==> src/rtl/stream_mux_2x1.sv <==
// Two-to-one valid/ready stream merger with round-robin arbitration,
// a single registered output stage, source tagging and per-input beat counters.
module stream_mux_2x1 #(
  parameter int DATA_W = 8,
  parameter int CNT_W  = 16
) (
  input  logic              clk,
  input  logic              rst_n,
  input  logic [DATA_W-1:0] din_0,
  input  logic              din_0_valid,
  output logic              din_0_ready,
  input  logic [DATA_W-1:0] din_1,
  input  logic              din_1_valid,
  output logic              din_1_ready,
  output logic [DATA_W-1:0] dout,
  output logic              dout_src,
  output logic              dout_valid,
  input  logic              dout_ready,
  output logic [CNT_W-1:0]  cnt_0,
  output logic [CNT_W-1:0]  cnt_1
);

  logic last_grant_r;
  logic load_ok_s;
  logic grant_0_s;
  logic grant_1_s;
  logic accept_0_s;
  logic accept_1_s;

  // Round-robin grant: on contention serve the source not served last.
  always_comb begin
    grant_0_s = 1'b0;
    grant_1_s = 1'b0;
    if (din_0_valid && din_1_valid) begin
      if (last_grant_r) begin
        grant_0_s = 1'b1;
      end else begin
        grant_1_s = 1'b1;
      end
    end else if (din_0_valid) begin
      grant_0_s = 1'b1;
    end else if (din_1_valid) begin
      grant_1_s = 1'b1;
    end else begin
      grant_0_s = 1'b0;
      grant_1_s = 1'b0;
    end
  end

  // The output register can take a beat when empty or draining this cycle.
  assign load_ok_s   = ~dout_valid | dout_ready;
  assign din_0_ready = rst_n & load_ok_s & grant_0_s;
  assign din_1_ready = rst_n & load_ok_s & grant_1_s;
  assign accept_0_s  = din_0_valid & din_0_ready;
  assign accept_1_s  = din_1_valid & din_1_ready;

  // Output stage, arbitration history and beat counters.
  always_ff @(posedge clk) begin
    if (!rst_n) begin
      dout         <= {DATA_W{1'b0}};
      dout_src     <= 1'b0;
      dout_valid   <= 1'b0;
      last_grant_r <= 1'b1;
      cnt_0        <= {CNT_W{1'b0}};
      cnt_1        <= {CNT_W{1'b0}};
    end else if (accept_0_s) begin
      dout         <= din_0;
      dout_src     <= 1'b0;
      dout_valid   <= 1'b1;
      last_grant_r <= 1'b0;
      cnt_0        <= cnt_0 + CNT_W'(1);
    end else if (accept_1_s) begin
      dout         <= din_1;
      dout_src     <= 1'b1;
      dout_valid   <= 1'b1;
      last_grant_r <= 1'b1;
      cnt_1        <= cnt_1 + CNT_W'(1);
    end else if (dout_valid && dout_ready) begin
      dout_valid   <= 1'b0;
    end else begin
      dout_valid   <= dout_valid;
    end
  end

endmodule
==> config.mk <==
export PLATFORM = ihp-sg13g2
export DESIGN_NAME = stream_mux_2x1
export DESIGN_NICKNAME = d
export VERILOG_FILES = /design/src/rtl/stream_mux_2x1.sv
export SDC_FILE = /design/constraint.sdc
export NUM_CORES = 1
export LEC_CHECK = 0
export BUFFER_PORTS_ARGS = -buffer_cell sg13g2_buf_1
export CAP_MARGIN = 20
export CORE_UTILIZATION = 45
export CTS_BUF_LIST = sg13g2_buf_16
export DETAILED_ROUTE_END_ITERATION = 10
export PLACE_DENSITY = 0.67
export SLEW_MARGIN = 20
export SYNTH_ARGS = -nofsm -noshare
export SYNTH_HDL_FRONTEND = slang
export SYNTH_SLANG_ARGS = --single-unit
==> constraint.sdc <==
create_clock -name clk -period 1.5 [get_ports clk]
set_input_delay 0.3 -clock clk [delete_from_list [all_inputs] [get_ports clk]]
set_output_delay 0.3 -clock clk [all_outputs]
set_load 0.02 [all_outputs]
Yosys cells after proc, flatten, opt, wreduce, memory -nomap -nowiden
Index checks and enable logic that the tools add are counted. W data, S select, Z words.

Multiplexer cells: 14. Bitwise gates (word level): 9. Reductions and logical operators: 6. $add $sub $neg: 2.

Operators with widths (count): $add A16 B1 Y16 const B (2); $mux W8 (2); $mux W1 (12); $and A1 B1 Y1 (5); $not A1 Y1 (3); $reduce_bool A3 Y1 (1); $logic_and A1 B1 Y1 (2); $reduce_and A2 Y1 (1); $reduce_bool A2 Y1 (1); $reduce_or A2 Y1 (1); $or A1 B1 Y1 (1).

Register bits: 43. Output and inout port bits: 44. Logic and storage cells: 37.

Depth between registers and ports, before layout
Gate-level depths: netlist of run 1.

Depth in word-level cells: 7. Mapped depth: 7. Mapped depth without buffers: 5.

Least setup slack after synthesis of run 1
Ideal clock, no wire load.

Path kind: flip-flop to flip-flop. From: register cnt_1[0]. To: register cnt_1[15]. Arrival time: 1070 ps. Clock period less this slack: 1191 ps. Data required time: 1378 ps. Stages on the path, launching flop included: 6. Buffers on the path: 1. Setup slack: 309 ps. Cell sequence: dfrbpq_1 > nand2_1 > or4_1 > buf_1 > nor4_1 > mux2_1.

Longest elaborated chain between the ends: 1.

RTL lines: start: declaration (RTL line 20) `output logic [CNT_W-1:0] cnt_1`; start signal: assignment (RTL line 65) `cnt_1 <= {CNT_W{1'b0}};`; start signal: assignment (RTL line 77) `cnt_1 <= cnt_1 + CNT_W'(1);`; $add A16 B1 Y16 (RTL line 77).

No other way between the ends. A chain may end at the register's enable or synchronous reset.

Worst setup path after layout of run 1
From: input port dout_ready. To: output port din_0_ready.

Longest elaborated chain between the ends: 3.

RTL lines: start: declaration (RTL line 18) `input logic dout_ready,`; $or A1 B1 Y1 (RTL line 51) `assign load_ok_s = ~dout_valid | dout_ready;`; $and A1 B1 Y1 (2 in a row) (RTL line 52) `assign din_0_ready = rst_n & load_ok_s & grant_0_s;`; end: declaration (RTL line 11) `output logic din_0_ready,`.

No other way between the ends.

==> results.txt, run 1 <==
Dividing the synthesized area by the synthesized cell count gives 16.2 µm². The instance count of the mapped netlist was 262; the die area was 17400 µm². Count of final hold-check violations: 0. In the synthesized netlist, the cells that appear most often are sg13g2_dfrbpq_1 (43), sg13g2_nor2_1 (33), sg13g2_inv_1 (31), sg13g2_mux2_1 (31), sg13g2_a21oi_1 (17). The logs give 0 for the final count of pins violating max slew and 0 for the DRC violation count after routing. After synthesis, the netlist uses 23 different library cells. The worst register-to-register path begins at cnt_0[3].

The row count was 25. The number of antenna violations at the first check in global routing is 0, and the flop and latch count out of synthesis is 43. The largest net degree at the start of global routing was 9; the die boundary height was 132 µm. Count of yosys warnings during synthesis: 1. For this design, the slowest cell found on the critical path is sg13g2_nand4_1. The worst setup path is of the in2out kind. Power spread over the standard cell area amounts to 547 nW/µm². Effective utilization at floorplan: 46.5%.

The tree built by TritonCTS fans out to 43 sinks. The buffer levels on the longest clock path is 2, and the peak supply drop is 0.00526 V. The clock skew is 0.00435 ns. The all-layer global routing usage was 6.38%; the max-cap check violation count was 0.

During I/O placement, the number of pins put on the boundary was 65. Traced cell by cell, the critical path runs through buf_1, nand2b_1, nand4_1, inv_1, buf_1. Setup repair after global routing left no endpoint under its margin. Post-route minimum period: 1.32 ns. Buffers inserted to repair hold after CTS numbered 0. At the end of the flow, the number of nets in the layout was 406. The number of CTS-inserted buffers came out at 9. The tree is rooted in a sg13g2_buf_16.

The run gives 7.91 mm as the aggregate routed wire length. Ranked by total cell area, the synthesized netlist is headed by sg13g2_dfrbpq_1 (50%), sg13g2_mux2_1 (13%), sg13g2_nor2_1 (5.6%), sg13g2_inv_1 (4.0%), sg13g2_a21oi_1 (3.6%). CTS built an H-tree with a depth of 3.

The largest incremental delay on the critical path came out at 0.21 ns. 0 antenna diodes ended up in the layout. The flow ran to the end, and the final reports show no timing, DRC or antenna violations.

After clock tree synthesis, the clock-pin slew on the worst setup and hold paths is 0.02 ns. Dividing the detail-routed via count by the number of cells gives 5.17. Arrival time of data at the critical path endpoint: 1.02 ns.

The later pin in the worst-skew pair is clocked with a latency of 0.16 ns. The hold slack came out at 0.327 ns. The wire-length estimate of the detail-placed layout is 6.35 mm. The startpoint of the most critical setup path is dout_ready. Relative to the synthesized area, the layout overhead comes to 29.4%. The min-delay analysis places its worst path in the category reg2reg. The number of gates resized after CTS was 0. Kind of end point of the critical path: a primary output. Global routing finished with a remaining overflow of 0. The vias after detailed routing is 2005. Cell with the most instances after synthesis: sg13g2_dfrbpq_1. The launching element type of the critical path is a primary input. The cell repeated most along the worst path is sg13g2_buf_1.

The core region is 9120 µm². The max-fanout violation count was 0. In this run the most critical hold path is launched from dout_src. In this run the cell area of the synthesized design comes to 4240 µm². For the total setup violations reported at the end of the flow, the log shows 0. The run gives 252 nW as the leakage power.

The run gives 49.7% as the proportion of synthesized chip area in sequential cells. The quantity of I/O buffers inserted on ports works out to 64. The count of nets left with antenna violations after detail routing came out at 0. Dividing the detail-routed wire length by the instance count gives 20.4 µm. The worst-margin pin slew is 0.316 ns. TritonCTS built the clock tree. The congestion estimate from routability-driven global placement came to 0.500. The synthesized design spends more area on one cell type than any other, namely sg13g2_dfrbpq_1.

The via count of the first global-routing pass is 1948, and the horizontal die dimension is 132 µm. Of the cells placed in the final design, the portion with a size suffix greater than 1 is 3.09%. The post-route setup TNS was 0 ns. In the synthesized netlist the dominant register cell turns out to be sg13g2_dfrbpq_1. The first detailed-routing pass ran for 4 iterations.

Across the placement rows, the number of tap cells is 0. The first global-routing pass estimated 12.4 mm of wire. In this run the post-CTS setup repair buffer count came out at 0.

The remaining max-slew budget at the tightest pin was 87.4%. Summed over its instances, the top area cell type makes up 49.7% of the synthesized netlist area. Static timing analysis puts the maximum clock frequency at 755 MHz.

In the finished design, the share of the clock period the worst path needs comes to 88.3%. After the first detailed-routing iteration, the DRC count stood at 128. For the worst setup path, the data required time is 1.20 ns. The maximum fanout count along the critical path came out at 8.
-- critical path: cells and delay by family --
kind,cells,cell delay (ns)
buffers and inverters,3,0.43
AND/OR/NAND/NOR,2,0.30
-- registers in the layout, summed over array words and instances (netlist names) --
| register | flops |
|---|---|
| cnt_0 | 16 |
| dout_valid | 1 |
| last_grant_r | 1 |
| cnt_1 | 16 |
| dout | 8 |
| dout_src | 1 |
-- placed cells by master, fill, tap and decap left out, types with 12 or more instances in the layout --
cell type        synthesis  layout
sg13g2_buf_1            13      84
sg13g2_and2_1           15      15
sg13g2_dfrbpq_1         43      43
sg13g2_a21oi_1          17      17
sg13g2_nor2_1           33      33
sg13g2_nor3_1           12      12
sg13g2_inv_1            31      36
sg13g2_tiehi             1      43
sg13g2_o21ai_1          15      15
sg13g2_mux2_1           31      31
-- layout make-up --
class                      count  area (µm²)
clock buffer                   9         408
fill                         503        3630
tie                           43         312
clock inverter                 5        27.2
multi-input combinational    170        1830
sequential                    43        2110
timing repair buffer          86         628
inverter                      32         176
-- through the flow --
step	total power, W	worst slack, ns	area (µm²)	cells	util, %
after floorplan	0.00171	0.309	4550	304	-
final	0.00300	0.176	5490	388	60.2
after global placement	0.00177	0.132	5050	374	55.4
after detailed placement	0.00177	0.0929	5050	374	55.4
after global routing	0.00309	0.0424	5490	388	60.2
after CTS	0.00302	0.145	5490	388	60.2
-- logic make-up after synthesis --
logic type	synth area share (%)
and+or+nand+nor	22.3
buffers and inverters	7.02
DFF	49.7
AOI/OAI and AO/OA	6.85
muxes	13.3
xor gates and xnor gates	0.685
other	0.171
-- metal layers --
layer	track usage, %	up-vias	wire (µm)
Metal1	-	1121	-
Metal2	17.6	847	4610
Metal3	9.07	37	3110
Metal4	0	0	184
Metal5	0	-	0
-- power breakdown --
| part | total [W] | internal, W | switching (W) |
|---|---|---|---|
| clock | 0.00124 | 0.000880 | 0.000361 |
| combinational | 0.000155 | 0.0000560 | 0.0000992 |
| sequential | 0.00160 | 0.00159 | 0.0000128 |
-- worst paths after layout --
kind | to | slack (ns) | cells past startpoint
setup / recovery | din_0_ready | 0.18 | 5
hold / removal | dout_src | 0.33 | 2
setup reg to reg | cnt_0[15] | 0.21 | 4
hold reg to reg | dout_src | 0.33 | 2
Power figures use the tool's default switching activity.
==> run 2: changes to the inputs <==
CORE_MARGIN = 20   (was default)
==> results.txt, run 2 (synthesis results as in run 1) <==
The flow ran to the end, and the final reports show no timing, DRC or antenna violations. The area overhead of the layout relative to synthesis is 30.0%, and the first-pass GRT wire length is 12.7 mm (+1.7%). The placeable core area was 8750 µm² (-4.0%); the worst reg-to-reg setup slack was 0.23 ns (+0.02 ns). In the layout the commonest cells are sg13g2_buf_1 (84), sg13g2_dfrbpq_1 (43), sg13g2_tiehi (43), sg13g2_inv_1 (36), sg13g2_nor2_1 (33). The fraction of layout cells with a size suffix above 1 is 3.59% (+0.50 points). The post-route Metal2 wirelength was 4.65 mm (+0.80%). The tools report the DRC violation count after routing as 0 (unchanged). Setup repair after global routing left no endpoint under its margin.

The tools report the number of DRC markers in iteration 0 as 77 (-40%). The run gives 7.89 mm (-0.23%) as the aggregate routed wire length. The reg-to-reg critical path startpoint was cnt_1[0]. The mean routed wirelength per cell is 20.2 µm (-0.74%), and the area used by sequential logic in the layout is 2110 µm² (unchanged). The number of antenna violations at the first check in global routing is 0 (unchanged), and the number of cells on the critical path is 5 (unchanged). The quantity of I/O buffers inserted on ports works out to 64 (unchanged). Horizontal die dimension: 137 µm (+3.8%). The final layout net count was 408 (+0.49%); the buffer levels on the longest clock path was 2 (unchanged).

STA classifies the critical path startpoint as a primary input. The library cell used most frequently in the layout, excluding fill and tap cells, is sg13g2_buf_1. In this run the worst setup path terminates at din_1_ready. The worst-skew pair later-pin latency was 0.16 ns (about the same). The multi-input combinational cell area is 1830 µm² (unchanged). Count of buffering cells on the critical path with inverters included: 3 (unchanged). The peak supply drop was 0.00747 V (+42%); the post-cts gate resize count was 0 (unchanged). Die area: 18800 µm² (+7.7%).

The maximum fanout count along the critical path is 7 (-1). The tools report the kind of end point of the critical path as a primary output. The vias after detailed routing came out at 1945 (-3.0%). The tools report the post-route total power as 0.00300 W (-0.12%). The largest registers in the layout are cnt_0 (16), cnt_1 (16), dout (8).

The all-layer global routing usage came out at 5.89% (-0.49 points). The run gives 48.4% (+1.9 points) as the effective utilization at floorplan. The logs give 480 (-4.6%) for the number of filler cells placed in the layout and 0 (unchanged) for the count of inserted tapcells. The tools report the max-cap check violation count as 0 (unchanged).

The final worst-path cycle share works out to 87.6% (-0.67 points). The tools report the post-CTS setup-driven buffer insertion count as 0 (unchanged). For the required time of the critical path, the log shows 1.20 ns (about the same). The count of nets left with antenna violations after detail routing was 0 (unchanged); the power per cell area was 544 nW/µm² (-0.54%).

The clock-pin slew on the worst setup and hold paths works out to 0.02 ns (about the same). TritonCTS built the clock tree. The post-route minimum period works out to 1.31 ns (-0.0101 ns). The run gives 0 ns (unchanged) as the post-route setup TNS. The remaining max-slew budget at the tightest pin was 88.5% (+1.1 points); the length in cells of the worst reg-to-reg path was 5 (+1). The largest incremental delay on the critical path came out at 0.26 ns (+0.05 ns).

For the arrival time of data at the critical path endpoint, the log shows 1.01 ns (about the same). The worst-margin pin slew was 0.289 ns (-0.0271 ns). Counting stages on the worst path, the most repeated cell is sg13g2_buf_1. On the critical path, the stage with the largest delay is an instance of sg13g2_nand4_1. The count of final hold-check violations came out at 0 (unchanged).

The leakage power is 226 nW (-10%), and the row count is 24 (-4.0%). For the placer congestion estimate, the log shows 0.500 (-0.16%). The critical path goes through buf_1, nand2b_1, nand4_1, inv_2, buf_1. Total Metal4 wirelength after detailed routing: 118 µm (-36%). The classification of the worst-slack hold path was reg2reg.

The number of CTS-inserted buffers came out at 9 (unchanged). The kind of cell with the highest combined delay along the critical path is buffers and inverters. The die boundary height works out to 137 µm (+3.8%). The critical path in this run is classified as in2out. The startpoint of the most critical setup path was dout_ready. The worst flop-to-flop path endpoint was cnt_1[14].

The total inserted antenna cells was 0 (unchanged). The H-tree level count is 3 (unchanged), and the finished layout cell area is 5510 µm² (+0.43%). The max-fanout violation count was 0 (unchanged).

The clock sink total is 43 (unchanged), and the final count of pins violating max slew is 0 (unchanged). The logs give 0.335 ns (+0.00766 ns) for the hold slack and 2017 (+3.5%) for the via count of the first global-routing pass. The largest net degree at the start of global routing is 9 (unchanged). The tools report the aggregate global routing overflow as 0 (unchanged). The cell area after placement came out at 5070 µm² (+0.47%). For the number of primary I/O pins, the log shows 65 (unchanged). The via count normalized by instance count came out at 4.99 (-3.5%). The number of buffers inserted for hold repair after clock tree synthesis is 0 (unchanged), and the total setup violations reported at the end of the flow is 0 (unchanged).

Clock skew: 0.00159 ns (-0.00276 ns). The tools report the Metal3 wire length as 3.12 mm (+0.32%). For the first-pass iteration count of the detailed router, the log shows 4 (unchanged). The highest attainable clock frequency is 761 MHz (+0.77%). The run gives 6.31 mm (-0.58%) as the HPWL reported at the end of detailed placement.

The root buffer selected by CTS was sg13g2_buf_16.
-- run 2: cell types whose count changed in the layout (fill, tap and decap cells not counted), sizes merged --
cell  before  now
buf       95   97
-- run 2: report_power, final --
part | switching, W | total, W | internal, W
logic | 0.0000979 | 0.000155 | 0.0000576
registers | 0.0000125 | 0.00160 | 0.00159
clock network | 0.000358 | 0.00124 | 0.000881
-- run 2: worst min-delay path, cell delays in order, from the launching register on --
cell	delay [ns]
sg13g2_dfrbpq_1	0.18
sg13g2_nor2_1	0.08
sg13g2_nor3_1	0.04
-- run 2: layout make-up --
type | count | share of cell area (%)
sequential | 43 | 38.2
multi-input combinational | 170 | 33.2
timing repair buffer | 88 | 11.8
clock buffer | 9 | 7.41
tie | 43 | 5.66
inverter | 32 | 3.19
clock inverter | 5 | 0.494
-- run 2: per-layer routing --
metal | part of all wire, % | global-route usage (%)
Metal2 | 59 | 16.2
Metal3 | 40 | 8.35
Metal4 | 1.5 | 0
Metal5 | 0 | 0
-- run 2: how the worst min path moves through the flow --
stage,slack [ns],endpoint,cells past startpoint,startpoint
after floorplan,0.32,last_grant_r,2,last_grant_r
after global placement,0.32,dout_src,2,dout_src
after detailed placement,0.32,dout_src,2,dout_src
after CTS,0.33,dout[5],3,din_0[5]
after global routing,0.35,dout[6],3,din_0[6]
final,0.33,dout_src,2,dout_src
-- run 2: metrics by stage --
stage | cells | setup WS [ns] | util, %
final | 390 | 0.186 | 63.0
after CTS | 390 | 0.165 | 63.0
after floorplan | 304 | 0.309 | -
after global placement | 376 | 0.122 | 58.0
after global routing | 390 | 0.0916 | 63.0
after detailed placement | 376 | 0.0970 | 58.0
